This design was run with a modified .lib file in place of the original IHP SG13G2 PDK's. Gate delays, capacitances and power were changed (see the excerpt below), so these are not the results of the original IHP SG13G2. The PDK's .lef, .gds and wire RC files are unchanged.

[config.mk]
export PLATFORM = ihp-sg13g2
export DESIGN_NAME = load_store_unit
export DESIGN_NICKNAME = d
export VERILOG_FILES = /design/src/rtl/mips_mem_pkg.sv /design/src/rtl/load_extend.sv /design/src/rtl/load_store_unit.sv
export SDC_FILE = /design/constraint.sdc
export NUM_CORES = 1
export LEC_CHECK = 0
export ABC_AREA = 1
export BUFFER_PORTS_ARGS = -buffer_cell sg13g2_buf_4
export CAP_MARGIN = 20
export CELL_PAD_IN_SITES_DETAIL_PLACEMENT = 0
export CELL_PAD_IN_SITES_GLOBAL_PLACEMENT = 1
export CORE_MARGIN = 20
export CORE_UTILIZATION = 40
export DETAILED_ROUTE_END_ITERATION = 16
export LIB_FILES = /design/modified/sg13g2_stdcell_typ_1p20V_25C.lib
export PLACE_DENSITY = 0.8
export SLEW_MARGIN = 20
export SYNTH_ARGS = -nofsm -noshare
export SYNTH_HDL_FRONTEND = slang
export SYNTH_SLANG_ARGS = --single-unit
[constraint.sdc]
create_clock -name clk -period 2.3 [get_ports clk]
set_input_delay 0.115 -clock clk [delete_from_list [all_inputs] [get_ports clk]]
set_output_delay 0.115 -clock clk [all_outputs]
set_load 0.02 [all_outputs]
[src/rtl/mips_mem_pkg.sv]
// Shared memory-access encodings and load/store FSM state type.
package mips_mem_pkg;

    localparam int unsigned DATA_W = 32;
    localparam int unsigned CNT_W  = 4;

    localparam logic [1:0] SIZE_BYTE    = 2'b00;
    localparam logic [1:0] SIZE_HALF    = 2'b01;
    localparam logic [1:0] SIZE_WORD    = 2'b10;
    localparam logic [1:0] SIZE_ILLEGAL = 2'b11;

    typedef enum logic [1:0] {
        IDLE   = 2'b00,
        ACCESS = 2'b01,
        WAIT   = 2'b10,
        RESP   = 2'b11
    } lsu_state_t;

    // Byte count of an access; 0 for the illegal encoding.
    function automatic logic [2:0] size_bytes(input logic [1:0] size);
        case (size)
            SIZE_BYTE: size_bytes = 3'd1;
            SIZE_HALF: size_bytes = 3'd2;
            SIZE_WORD: size_bytes = 3'd4;
            default:   size_bytes = 3'd0;
        endcase
    endfunction

endpackage

[src/rtl/load_extend.sv]
// Sign/zero extension of lane-0 load data by access size.
module load_extend
    import mips_mem_pkg::*;
(
    input  logic [DATA_W-1:0] raw_data,
    input  logic [1:0]        size,
    input  logic              zero_ext,
    output logic [DATA_W-1:0] ext_data_c
);

    always_comb begin
        ext_data_c = raw_data;
        case (size)
            SIZE_BYTE: ext_data_c = zero_ext ? {24'b0, raw_data[7:0]}
                                             : {{24{raw_data[7]}}, raw_data[7:0]};
            SIZE_HALF: ext_data_c = zero_ext ? {16'b0, raw_data[15:0]}
                                             : {{16{raw_data[15]}}, raw_data[15:0]};
            default:   ext_data_c = raw_data;
        endcase
    end

endmodule

[src/rtl/load_store_unit.sv]
// Single-outstanding load/store unit with bounds checking and fixed wait states.
// Optional build macro MISALIGN_TRAP_EN rejects misaligned half/word accesses.
module load_store_unit
    import mips_mem_pkg::*;
#(
    parameter int unsigned NUM_WORDS   = 64,
    parameter int unsigned WAIT_CYCLES = 1
) (
    input  logic              clk,
    input  logic              reset,
    input  logic              req_valid,
    output logic              req_ready,
    input  logic              req_write,
    input  logic [1:0]        req_size,
    input  logic              req_unsigned,
    input  logic [DATA_W-1:0] req_addr,
    input  logic [DATA_W-1:0] req_wdata,
    output logic              resp_valid,
    output logic [DATA_W-1:0] resp_rdata,
    output logic              resp_error,
    output logic [DATA_W-1:0] mem_addr,
    output logic              mem_write_en,
    output logic [1:0]        mem_write_size,
    output logic [DATA_W-1:0] mem_write_data,
    input  logic [DATA_W-1:0] mem_read_data
);

    localparam logic [32:0]      MEM_BYTES = 33'(4 * NUM_WORDS);
    localparam logic [CNT_W-1:0] WAIT_LAST = CNT_W'(WAIT_CYCLES - 1);

    lsu_state_t        state_q, state_d;
    logic [CNT_W-1:0]  cnt_q, cnt_d;
    logic              write_q, write_d;
    logic [1:0]        size_q, size_d;
    logic              zext_q, zext_d;
    logic              err_q, err_d;
    logic [DATA_W-1:0] raw_q, raw_d;

    logic              req_ready_d, resp_valid_d, resp_error_d, mem_write_en_d;
    logic [DATA_W-1:0] resp_rdata_d, mem_addr_d, mem_write_data_d;
    logic [1:0]        mem_write_size_d;

    logic [32:0]       req_end_c;
    logic              req_illegal_c;
    logic [DATA_W-1:0] ext_data_c;

    // Request legality: bad size or any byte past the end of memory (no wrap).
    always_comb begin
        req_end_c     = {1'b0, req_addr} + 33'(size_bytes(req_size));
        req_illegal_c = (req_size == SIZE_ILLEGAL) || (req_end_c > MEM_BYTES);
`ifdef MISALIGN_TRAP_EN
        if ((req_size == SIZE_HALF && req_addr[0]) ||
            (req_size == SIZE_WORD && req_addr[1:0] != 2'b00)) begin
            req_illegal_c = 1'b1;
        end
`endif
    end

    load_extend u_load_extend (
        .raw_data   (raw_q),
        .size       (size_q),
        .zero_ext   (zext_q),
        .ext_data_c (ext_data_c)
    );

    // Next-state and registered-output logic.
    always_comb begin
        state_d          = state_q;
        cnt_d            = cnt_q;
        write_d          = write_q;
        size_d           = size_q;
        zext_d           = zext_q;
        err_d            = err_q;
        raw_d            = raw_q;
        resp_valid_d     = 1'b0;
        resp_error_d     = 1'b0;
        resp_rdata_d     = '0;
        mem_addr_d       = mem_addr;
        mem_write_en_d   = 1'b0;
        mem_write_size_d = mem_write_size;
        mem_write_data_d = mem_write_data;

        case (state_q)
            IDLE: begin
                if (req_valid && req_ready) begin
                    write_d          = req_write;
                    size_d           = req_size;
                    zext_d           = req_unsigned;
                    mem_addr_d       = req_addr;
                    mem_write_size_d = req_size;
                    mem_write_data_d = req_wdata;
                    err_d            = req_illegal_c;
                    if (req_illegal_c) begin
                        state_d = RESP;
                    end else begin
                        state_d        = ACCESS;
                        mem_write_en_d = req_write;
                    end
                end
            end
            ACCESS: begin
                if (WAIT_CYCLES == 0) begin
                    raw_d   = mem_read_data;
                    state_d = RESP;
                end else begin
                    cnt_d   = WAIT_LAST;
                    state_d = WAIT;
                end
            end
            WAIT: begin
                if (cnt_q == '0) begin
                    raw_d   = mem_read_data;
                    state_d = RESP;
                end else begin
                    cnt_d = cnt_q - CNT_W'(1);
                end
            end
            RESP: begin
                resp_valid_d = 1'b1;
                resp_error_d = err_q;
                resp_rdata_d = (err_q || write_q) ? '0 : ext_data_c;
                state_d      = IDLE;
            end
            default: state_d = IDLE;
        endcase

        req_ready_d = (state_d == IDLE);
    end

    // State and output registers; reset abandons any transaction in flight.
    always_ff @(posedge clk) begin
        if (!reset) begin
            state_q        <= IDLE;
            cnt_q          <= '0;
            write_q        <= 1'b0;
            size_q         <= '0;
            zext_q         <= 1'b0;
            err_q          <= 1'b0;
            raw_q          <= '0;
            req_ready      <= 1'b0;
            resp_valid     <= 1'b0;
            resp_error     <= 1'b0;
            resp_rdata     <= '0;
            mem_addr       <= '0;
            mem_write_en   <= 1'b0;
            mem_write_size <= '0;
            mem_write_data <= '0;
        end else begin
            state_q        <= state_d;
            cnt_q          <= cnt_d;
            write_q        <= write_d;
            size_q         <= size_d;
            zext_q         <= zext_d;
            err_q          <= err_d;
            raw_q          <= raw_d;
            req_ready      <= req_ready_d;
            resp_valid     <= resp_valid_d;
            resp_error     <= resp_error_d;
            resp_rdata     <= resp_rdata_d;
            mem_addr       <= mem_addr_d;
            mem_write_en   <= mem_write_en_d;
            mem_write_size <= mem_write_size_d;
            mem_write_data <= mem_write_data_d;
        end
    end

endmodule
[ihp-sg13g2_excerpts/config.mk]
# Excerpt of ihp-sg13g2/config.mk
# The design's config.mk overrides what is set with ?=.
export DONT_USE_CELLS += \
sg13g2_lgcp_1 \
sg13g2_sighold \
sg13g2_slgcp_1 \
sg13g2_dfrbp_2
export IO_PLACER_V ?= Metal2
export IO_PLACER_H ?= Metal3
export MIN_ROUTING_LAYER    ?= Metal2
export MAX_ROUTING_LAYER    ?= Metal5
[ihp-sg13g2_excerpts/tech.lef]
# Excerpt of ihp-sg13g2/lef/sg13g2_tech.lef
LAYER Metal1
  TYPE ROUTING ;
  DIRECTION HORIZONTAL ;
  PITCH 0.42 ;
  WIDTH 0.16 ;
END Metal1
LAYER Metal2
  TYPE ROUTING ;
  DIRECTION VERTICAL ;
  PITCH 0.48 ;
  WIDTH 0.20 ;
END Metal2
LAYER Metal3
  TYPE ROUTING ;
  DIRECTION HORIZONTAL ;
  PITCH 0.42 ;
  WIDTH 0.20 ;
END Metal3
LAYER Metal4
  TYPE ROUTING ;
  DIRECTION VERTICAL ;
  PITCH 0.48 ;
  WIDTH 0.20 ;
END Metal4
LAYER Metal5
  TYPE ROUTING ;
  DIRECTION HORIZONTAL ;
  PITCH 0.42 ;
  WIDTH 0.20 ;
END Metal5
# Excerpt of ihp-sg13g2/lef/sg13g2_stdcell.lef
SITE CoreSite
  CLASS CORE ;
  SIZE 0.48 BY 3.78 ;
END CoreSite
[ihp-sg13g2_excerpts/setRC.tcl]
# Excerpt of ihp-sg13g2/setRC.tcl
# kohm/um and pF/um, for estimates until the routed wires are extracted.
set_layer_rc -layer Metal2 -resistance 2.53519E-03 -capacitance 1.69121E-04
set_layer_rc -layer Metal3 -resistance 1.54329E-03 -capacitance 1.82832E-04
set_layer_rc -layer Metal4 -resistance 6.31424E-04 -capacitance 1.66454E-04
set_layer_rc -layer Metal5 -resistance 6.84051E-04 -capacitance 8.57431E-05
set_wire_rc -signal -resistance 2.07259E-03 -capacitance 1.73072E-04
set_wire_rc -clock -resistance 2.48603E-03 -capacitance 1.44812E-04
[ihp-sg13g2_excerpts/modified/cells.lib]
/* Modified .lib (not the original IHP SG13G2 values) */
/* Excerpt of the modified library that the flow read. It holds, for a selection of cell families,
   the type with the most total area after synthesis. It also covers part of the worst setup path
   after layout. Delay tables are given for some arcs of that path, cut to the rows and columns near
   its slews and loads. Where several tables fit an arc's edges, the slowest sets its delay; tables
   that set no delay on this path are left out. The other tables are samples, cut to their first
   index points. Everything else is left out. */
/* /design/modified/sg13g2_stdcell_typ_1p20V_25C.lib (modified) */
library (sg13g2_stdcell_typ_1p20V_25C) {
  delay_model : table_lookup;
  capacitive_load_unit (1,pf);
  leakage_power_unit : "1pW";
  time_unit : "1ns";
  voltage_unit : "1V";
  input_threshold_pct_fall : 50;
  input_threshold_pct_rise : 50;
  nom_voltage : 1.2;
  output_threshold_pct_fall : 50;
  output_threshold_pct_rise : 50;
  slew_lower_threshold_pct_fall : 20;
  slew_lower_threshold_pct_rise : 20;
  slew_upper_threshold_pct_fall : 80;
  slew_upper_threshold_pct_rise : 80;
  power_lut_template (POWER_7x7ds1) {
    variable_1 : input_transition_time;
    variable_2 : total_output_net_capacitance;
  }
  lu_table_template (TIMING_DELAY_7x7ds1) {
    variable_1 : input_net_transition;
    variable_2 : total_output_net_capacitance;
  }
  power_lut_template (passive_POWER_7x1ds1) {
    variable_1 : input_transition_time;
  }
  cell (sg13g2_a21oi_1) {
    area : 9.072;
    cell_leakage_power : 84.713;
    pin (Y) {
      direction : "output";
      function : "!((A1*A2)+B1)";
      timing () {
        related_pin : "B1";
        timing_sense : negative_unate;
        timing_type : combinational;
        when : "(A1 * !A2)";
        cell_fall (TIMING_DELAY_7x7ds1) {
          index_1 ("0.0186, 0.0966, 0.174");
          index_2 ("0.001, 0.0234, 0.039");
          values ( \
            "0.0133567, 0.0446119, 0.065448", \
            "0.0264291, 0.0723138, 0.0949692", \
            "0.0333854, 0.0930114, 0.119572" \
          );
        }
      }
      internal_power () {
        related_pin : "B1";
        rise_power (POWER_7x7ds1) {
          index_1 ("0.0186, 0.0966");
          index_2 ("0.001, 0.0234, 0.039");
          values ( \
            "0.00244731, 0.00293559, 0.00289055", \
            "0.00238244, 0.00266401, 0.00271643" \
          );
        }
      }
    }
    pin (A1) {
      direction : "input";
      capacitance : 0.00310434;
    }
    pin (A2) {
      direction : "input";
      capacitance : 0.00314097;
    }
    pin (B1) {
      direction : "input";
      capacitance : 0.00296464;
    }
  }
  cell (sg13g2_buf_1) {
    area : 7.2576;
    cell_leakage_power : 47.4363;
    pin (X) {
      direction : "output";
      function : "A";
      timing () {
        related_pin : "A";
        timing_sense : positive_unate;
        timing_type : combinational;
        cell_fall (TIMING_DELAY_7x7ds1) {
          index_1 ("0.0186, 0.0966");
          index_2 ("0.0234, 0.039");
          values ( \
            "0.0658135, 0.0870921", \
            "0.086703, 0.108022" \
          );
        }
      }
    }
    pin (A) {
      direction : "input";
      capacitance : 0.00194652;
    }
  }
  cell (sg13g2_dfrbpq_1) {
    area : 48.9888;
    cell_leakage_power : 204.206;
    pin (Q) {
      direction : "output";
      function : "IQ";
      timing () {
        related_pin : "CLK";
        timing_sense : non_unate;
        timing_type : rising_edge;
        cell_rise (TIMING_DELAY_7x7ds1) {
          index_1 ("0.0186, 0.0966");
          index_2 ("0.001, 0.0234");
          values ( \
            "0.181322, 0.257005", \
            "0.224904, 0.301254" \
          );
        }
      }
    }
    pin (CLK) {
      direction : "input";
      capacitance : 0.00265889;
      internal_power () {
        rise_power (passive_POWER_7x1ds1) {
          index_1 ("0.0186, 0.0966, 0.174");
          values ( \
            "0.0187796, 0.0181228, 0.0181677" \
          );
        }
      }
    }
    pin (D) {
      direction : "input";
      capacitance : 0.00136284;
    }
    pin (RESET_B) {
      direction : "input";
      capacitance : 0.00488319;
    }
    ff (IQ,IQN) {
      clear : "RESET_B'";
      clocked_on : "CLK";
      next_state : "D";
    }
  }
  cell (sg13g2_inv_1) {
    area : 5.4432;
    cell_leakage_power : 25.8313;
    pin (Y) {
      direction : "output";
      function : "!(A)";
      timing () {
        related_pin : "A";
        timing_sense : negative_unate;
        timing_type : combinational;
        cell_fall (TIMING_DELAY_7x7ds1) {
          index_1 ("0.0186, 0.0966");
          index_2 ("0.001, 0.0234");
          values ( \
            "0.0198838, 0.0721482", \
            "0.0396842, 0.11785" \
          );
        }
      }
    }
    pin (A) {
      direction : "input";
      capacitance : 0.00298215;
    }
  }
  cell (sg13g2_nand2_1) {
    area : 7.2576;
    cell_leakage_power : 58.4968;
    pin (Y) {
      direction : "output";
      function : "!(A*B)";
      timing () {
        related_pin : "A";
        timing_sense : negative_unate;
        timing_type : combinational;
        cell_fall (TIMING_DELAY_7x7ds1) {
          index_1 ("0.0186, 0.0966, 0.174, 0.3294");
          index_2 ("0.001, 0.0234");
          values ( \
            "0.0238179, 0.0980722", \
            "0.0418156, 0.130823", \
            "0.0519604, 0.158946", \
            "0.0658339, 0.203152" \
          );
        }
      }
    }
    pin (A) {
      direction : "input";
      capacitance : 0.00271277;
    }
    pin (B) {
      direction : "input";
      capacitance : 0.00279943;
    }
  }
  cell (sg13g2_nor2_1) {
    area : 7.2576;
    cell_leakage_power : 63.8511;
    pin (Y) {
      direction : "output";
      function : "!(A+B)";
    }
    pin (A) {
      direction : "input";
      capacitance : 0.0026758;
    }
    pin (B) {
      direction : "input";
      capacitance : 0.00256877;
    }
  }
  cell (sg13g2_nor4_2) {
    area : 21.7728;
    pin (Y) {
      direction : "output";
      function : "!(A+B+C+D)";
      timing () {
        related_pin : "D";
        timing_sense : negative_unate;
        timing_type : combinational;
        cell_rise (TIMING_DELAY_7x7ds1) {
          index_1 ("0.0186, 0.0966");
          index_2 ("0.001, 0.0468");
          values ( \
            "0.0386049, 0.210747", \
            "0.0536531, 0.226629" \
          );
        }
      }
    }
    pin (A) {
      direction : "input";
      capacitance : 0.00506781;
    }
    pin (B) {
      direction : "input";
      capacitance : 0.0050311;
    }
    pin (C) {
      direction : "input";
      capacitance : 0.00499141;
    }
    pin (D) {
      direction : "input";
      capacitance : 0.00486989;
    }
  }
  cell (sg13g2_o21ai_1) {
    area : 9.072;
    cell_leakage_power : 59.5208;
    pin (Y) {
      direction : "output";
      function : "!((A1+A2)*B1)";
      timing () {
        related_pin : "A2";
        timing_sense : negative_unate;
        timing_type : combinational;
        cell_rise (TIMING_DELAY_7x7ds1) {
          index_1 ("0.0186, 0.0966, 0.174");
          index_2 ("0.001, 0.0234");
          values ( \
            "0.0485416, 0.179582", \
            "0.0729548, 0.209153", \
            "0.0900899, 0.23804" \
          );
        }
      }
      internal_power () {
        related_pin : "B1";
        rise_power (POWER_7x7ds1) {
          index_1 ("0.0186, 0.0966");
          index_2 ("0.001, 0.0234");
          values ( \
            "0.00189875, 0.00247455", \
            "0.0017268, 0.00220992" \
          );
        }
      }
    }
    pin (A1) {
      direction : "input";
      capacitance : 0.00249495;
    }
    pin (A2) {
      direction : "input";
      capacitance : 0.00247204;
    }
    pin (B1) {
      direction : "input";
      capacitance : 0.00237513;
    }
  }
  cell (sg13g2_tiehi) {
    area : 7.2576;
    cell_leakage_power : 36.5816;
    pin (L_HI) {
      direction : "output";
      function : "1";
    }
  }
  cell (sg13g2_xor2_1) {
    area : 14.5152;
    cell_leakage_power : 86.864;
    pin (X) {
      direction : "output";
      function : "(A^B)";
      timing () {
        related_pin : "A";
        timing_sense : non_unate;
        timing_type : combinational;
        cell_rise (TIMING_DELAY_7x7ds1) {
          index_1 ("0.0186, 0.0966");
          index_2 ("0.001, 0.0234");
          values ( \
            "0.0669479, 0.21736", \
            "0.0995671, 0.255094" \
          );
        }
      }
    }
    pin (A) {
      direction : "input";
      capacitance : 0.00511329;
    }
    pin (B) {
      direction : "input";
      capacitance : 0.00457069;
    }
  }
}
(results with the modified .lib)
The excerpt's cells in the synthesized netlist --
Instances and area:
- dfrbpq_1 | count 143, area of all instances 7005.4 um2
- a21oi_1 | count 105, area of all instances 952.6 um2
- o21ai_1 | count 103, area of all instances 934.4 um2
- inv_1 | count 113, area of all instances 615.1 um2
- nor2_1 | count 57, area of all instances 413.7 um2
- nand2_1 | count 37, area of all instances 268.5 um2
- buf_1 | count 34, area of all instances 246.8 um2
- nor4_2 | count 3, area of all instances 65.3 um2
- xor2_1 | count 1, area of all instances 14.5 um2
- tiehi | count 1, area of all instances 7.3 um2
- other types (18) | count 72, area of all instances 763.8 um2
- all cells | count 669, area of all instances 11287.3 um2

Cell delays on the worst setup path of the routed design --
Loads are pin plus wire capacitance. Wire resistance can move a delay away from a plain table lookup.
Launch: path kind register to register, launch clock arrival 0.1941 ns
Arc by arc:
- dfrbpq_1 | pins CLK->Q, transitions rise->rise, wire delay to the input 0.0000 ns, input transition 0.0142 ns, fanout 3, load 0.0099 pF, arc delay 0.2088 ns
- inv_1 | pins A->Y, transitions rise->fall, wire delay to the input 0.0001 ns, input transition 0.0574 ns, fanout 2, load 0.0067 pF, arc delay 0.0463 ns
- nor2_1 | pins B->Y, transitions fall->rise, wire delay to the input 0.0001 ns, input transition 0.0330 ns, fanout 1, load 0.0034 pF, arc delay 0.0334 ns
- inv_1 | pins A->Y, transitions rise->fall, wire delay to the input 0.0000 ns, input transition 0.0297 ns, fanout 4, load 0.0148 pF, arc delay 0.0572 ns
- nor4_2 | pins D->Y, transitions fall->rise, wire delay to the input 0.0001 ns, input transition 0.0524 ns, fanout 4, load 0.0142 pF, arc delay 0.0947 ns
- nand2_1 | pins A->Y, transitions rise->fall, wire delay to the input 0.0002 ns, input transition 0.1080 ns, fanout 4, load 0.0163 pF, arc delay 0.1058 ns
- buf_1 | pins A->X, transitions fall->fall, wire delay to the input 0.0002 ns, input transition 0.0906 ns, fanout 8, load 0.0284 pF, arc delay 0.0919 ns
- buf_1 | pins A->X, transitions fall->fall, wire delay to the input 0.0003 ns, input transition 0.0575 ns, fanout 7, load 0.0292 pF, arc delay 0.0840 ns
- buf_1 | pins A->X, transitions fall->fall, wire delay to the input 0.0004 ns, input transition 0.0589 ns, fanout 7, load 0.0234 pF, arc delay 0.0765 ns
- buf_1 | pins A->X, transitions fall->fall, wire delay to the input 0.0001 ns, input transition 0.0482 ns, fanout 8, load 0.0368 pF, arc delay 0.0919 ns
- o21ai_1 | pins A2->Y, transitions fall->rise, wire delay to the input 0.0002 ns, input transition 0.0727 ns, fanout 1, load 0.0077 pF, arc delay 0.1059 ns
- a21oi_1 | pins B1->Y, transitions rise->fall, wire delay to the input 0.0001 ns, input transition 0.0942 ns, fanout 1, load 0.0029 pF, arc delay 0.0298 ns
End of the path: arrival 1.2220 ns, data required time 2.3579 ns, path slack 1.1360 ns

(results with the modified .lib)
==> results.ini <==
[clocking]
cts_buffer_depth=3
hold_buffers=0
cts_buffers=49
clk_pin_slew_ps=10
clk_latency_ps=200
cts_resized=0
cts.sinks=143
post-cts-setup-buffer-count=0
clockRootBuffer=buf_8
cts_tree=done
h-tree-depth=5

[worst_setup_path]
max_stage_delay_ps=210
worstPathArrival_ps=1220
cp-startpoint=state_q[1]$_SDFF_PN0_
reg2reg_to=raw_q[25]$_SDFFE_PN0P_
worst-path-stages=11
worstSetupPathType=flip-flop to flip-flop
crit_path_frequent_cell=buf_1
crit_fanout=8
r2r_setup_slack_ps=1140
required_ps=2360
crit_chain=inv_1 -> nor2_1 -> inv_1 -> nor4_2 -> nand2_1 -> buf_1 -> buf_1 -> buf_1 -> buf_1 -> o21ai_1 -> a21oi_1
end_kind=flip-flop
rr_worst_depth=11
critPathSlowestCell=dfrbpq_1
crit_family=buffers and inverters
startpoint_type=flip-flop
reg2reg_from=state_q[1]$_SDFF_PN0_
cp_num_buf_inv=6

[floorplanning]
initial_core_util=0.415
io_pins=205
dieArea_mm2=0.0433
die_w_um=208
core_area_mm2=0.0272
placementRows=43
die_y_um=208
tap_cells=0

[drt]
wl_metal4_um=81
metal3_length_um=11400
drt_iter0_drc=165
highest_layer=Metal4
ant_nets=0
remaining_drc_errors=0
drt-metal2-wl_um=13100
drt_wl_total_um=24700
routedWlPerCell_um=22.6
vias=5185
drt-pass1-iter-count=4
avgViaCountPerCell=4.74

[worst_hold_path]
hold_depth=3
whs_endpoint=mem_addr[0]$_SDFFE_PN0P_
hold_class=input port to flip-flop
hold_start=req_addr[0]

[logic_synthesis]
synth.distinct_cells=28
synth_top_area_cell=dfrbpq_1
syn_inst=669
synthFlopType=dfrbpq_1
seq_area_frac_synth=0.621
ys_ff_latch=143
yosys_warnings=1
synth_top_area_share=0.621
synth_most_common_cell=dfrbpq_1
synth_area_leaders=dfrbpq_1, a21oi_1, o21ai_1
synthesis.area_mm2=0.0113
synth_common_cells=dfrbpq_1, inv_1, a21oi_1
synth.avg_cell_area_um2=16.9

[finish]
stdcell_count=1093
multi_input_comb_area_mm2=0.00327
drive_above_1_share=0.255
nFillCells=1443
seqCellArea_mm2=0.00701
fin_area_mm2=0.0169
nNetsFinal=1183
syn_to_final_growth_pct=49.9
diodes=0

[power_and_ir_drop]
ir_worst_vdd_mv=7.90
power_mw=11.7
power_density_mw_per_mm2=693
p_leak_nw=440

[timing]
drv_fanout=1
rsz0062_at_grt=false
skew_ps=4.67
fmax_mhz=859
setup_viol=0
setup_tns_ps=0
hold_viol_final=0
holdWs_ps=49.3
relSlewSlack=0.901
min_period_over_period=0.506
slew_viol_final=0
min_period_ps=1160
tightest_slew_ps=248

[flow_run]
cap_violations=0

[global_routing]
grt_pass1_vias=5668
antenna_found_initial=0
grt_max_degree=17
grt-ovfl-total=0
grt_pass1_wl_um=37400
grt.total_usage=0.0777

[run_status]
violations=fanout limit
outcome=complete, but fails checks

[placed_design]
gp_congestion=0.573
placed_cells=1029
place_hpwl_um=19800
io_buffers=204
place_area_mm2=0.0153

per-stage QoR:
| stage | worst slack (ps) | util |
|---|---|---|
| 2_1_floorplan | 1390 | - |
| 3_3_place_gp | 1210 | 0.563 |
| 3_5_place_dp | 1150 | 0.563 |
| 4_1_cts | 1140 | 0.621 |
| 5_1_grt | 1030 | 0.621 |
| 6_report | 1140 | 0.621 |
cells by family after synthesis:
logic type | after synthesis | share of synthesized area
other | 1 | 0.000643
and+or+nand+nor | 152 | 0.116
DFF | 143 | 0.621
AOI/OAI and AO/OA | 212 | 0.172
buffers and inverters | 160 | 0.0892
xor gates and xnor gates | 1 | 0.00129
worst register-to-register path, stage delays in order, from the launching register on:
cell and delay, ps:
dfrbpq_1 210, inv_1 50, nor2_1 30, inv_1 60, nor4_2 90, nand2_1 110
buf_1 90, buf_1 80, buf_1 80, buf_1 90, o21ai_1 110, a21oi_1 30
per-layer routing:
layer	track usage	vias up
Metal1	-	2971
Metal2	0.183	2190
Metal3	0.133	24
Metal4	0	0
Metal5	0	-
registers in the layout, indices dropped and copies added (netlist names):
name	count
size_q	2
write_q	1
mem_addr	32
err_q	1
zext_q	1
mem_write_data	32
resp_error	1
req_ready	1
mem_write_en	1
raw_q	32
resp_rdata	32
cnt_q	4
resp_valid	1
state_q	2
cells in the final DEF (no fill, tap or decap):
| cell | n |
|---|---|
| nor4_2 | 3 |
| nor2b_2 | 5 |
| o21ai_1 | 103 |
| nor3_2 | 3 |
| buf_16 | 16 |
| buf_8 | 33 |
| inv_4 | 1 |
| nor2_1 | 57 |
| buf_4 | 204 |
| xor2_1 | 1 |
| nand2_2 | 5 |
| nand4_1 | 4 |
| dfrbpq_1 | 143 |
| buf_1 | 54 |
| inv_1 | 128 |
| tiehi | 143 |
| nor2_2 | 2 |
| nor2b_1 | 5 |
| a21oi_2 | 1 |
| nand2_1 | 37 |
| nor3_1 | 14 |
| nand2b_1 | 3 |
| a21oi_1 | 105 |
| inv_2 | 6 |
| a22oi_1 | 1 |
| a21o_1 | 1 |
| nand3_1 | 10 |
| a221oi_1 | 1 |
| nor4_1 | 4 |
report_power, final:
part           internal, mW  switching [mW]
Sequential             7.01           0.163
Clock                  2.24           0.838
Combinational         0.675           0.809
Total                  9.92            1.81
cell type report:
cell class / instances / area share
clock buffer: 49 / 0.0889
timing repair buffer: 258 / 0.198
sequential: 143 / 0.414
inverter: 120 / 0.0396
tie: 143 / 0.0613
multi-input combinational: 365 / 0.193
clock inverter: 15 / 0.00483
how the worst max path moves through the flow:
| stage | to | slack (ps) |
|---|---|---|
| CTS | raw_q[25]$_SDFFE_PN0P_ | 1140 |
| global route | raw_q[21]$_SDFFE_PN0P_ | 1030 |
| detailed placement | raw_q[21]$_SDFFE_PN0P_ | 1150 |
| floorplan | resp_rdata[16]$_SDFF_PP0_ | 1390 |
| global placement | raw_q[28]$_SDFFE_PN0P_ | 1210 |
| finish | raw_q[25]$_SDFFE_PN0P_ | 1140 |
No activity file was read; power rests on OpenSTA's default activity.
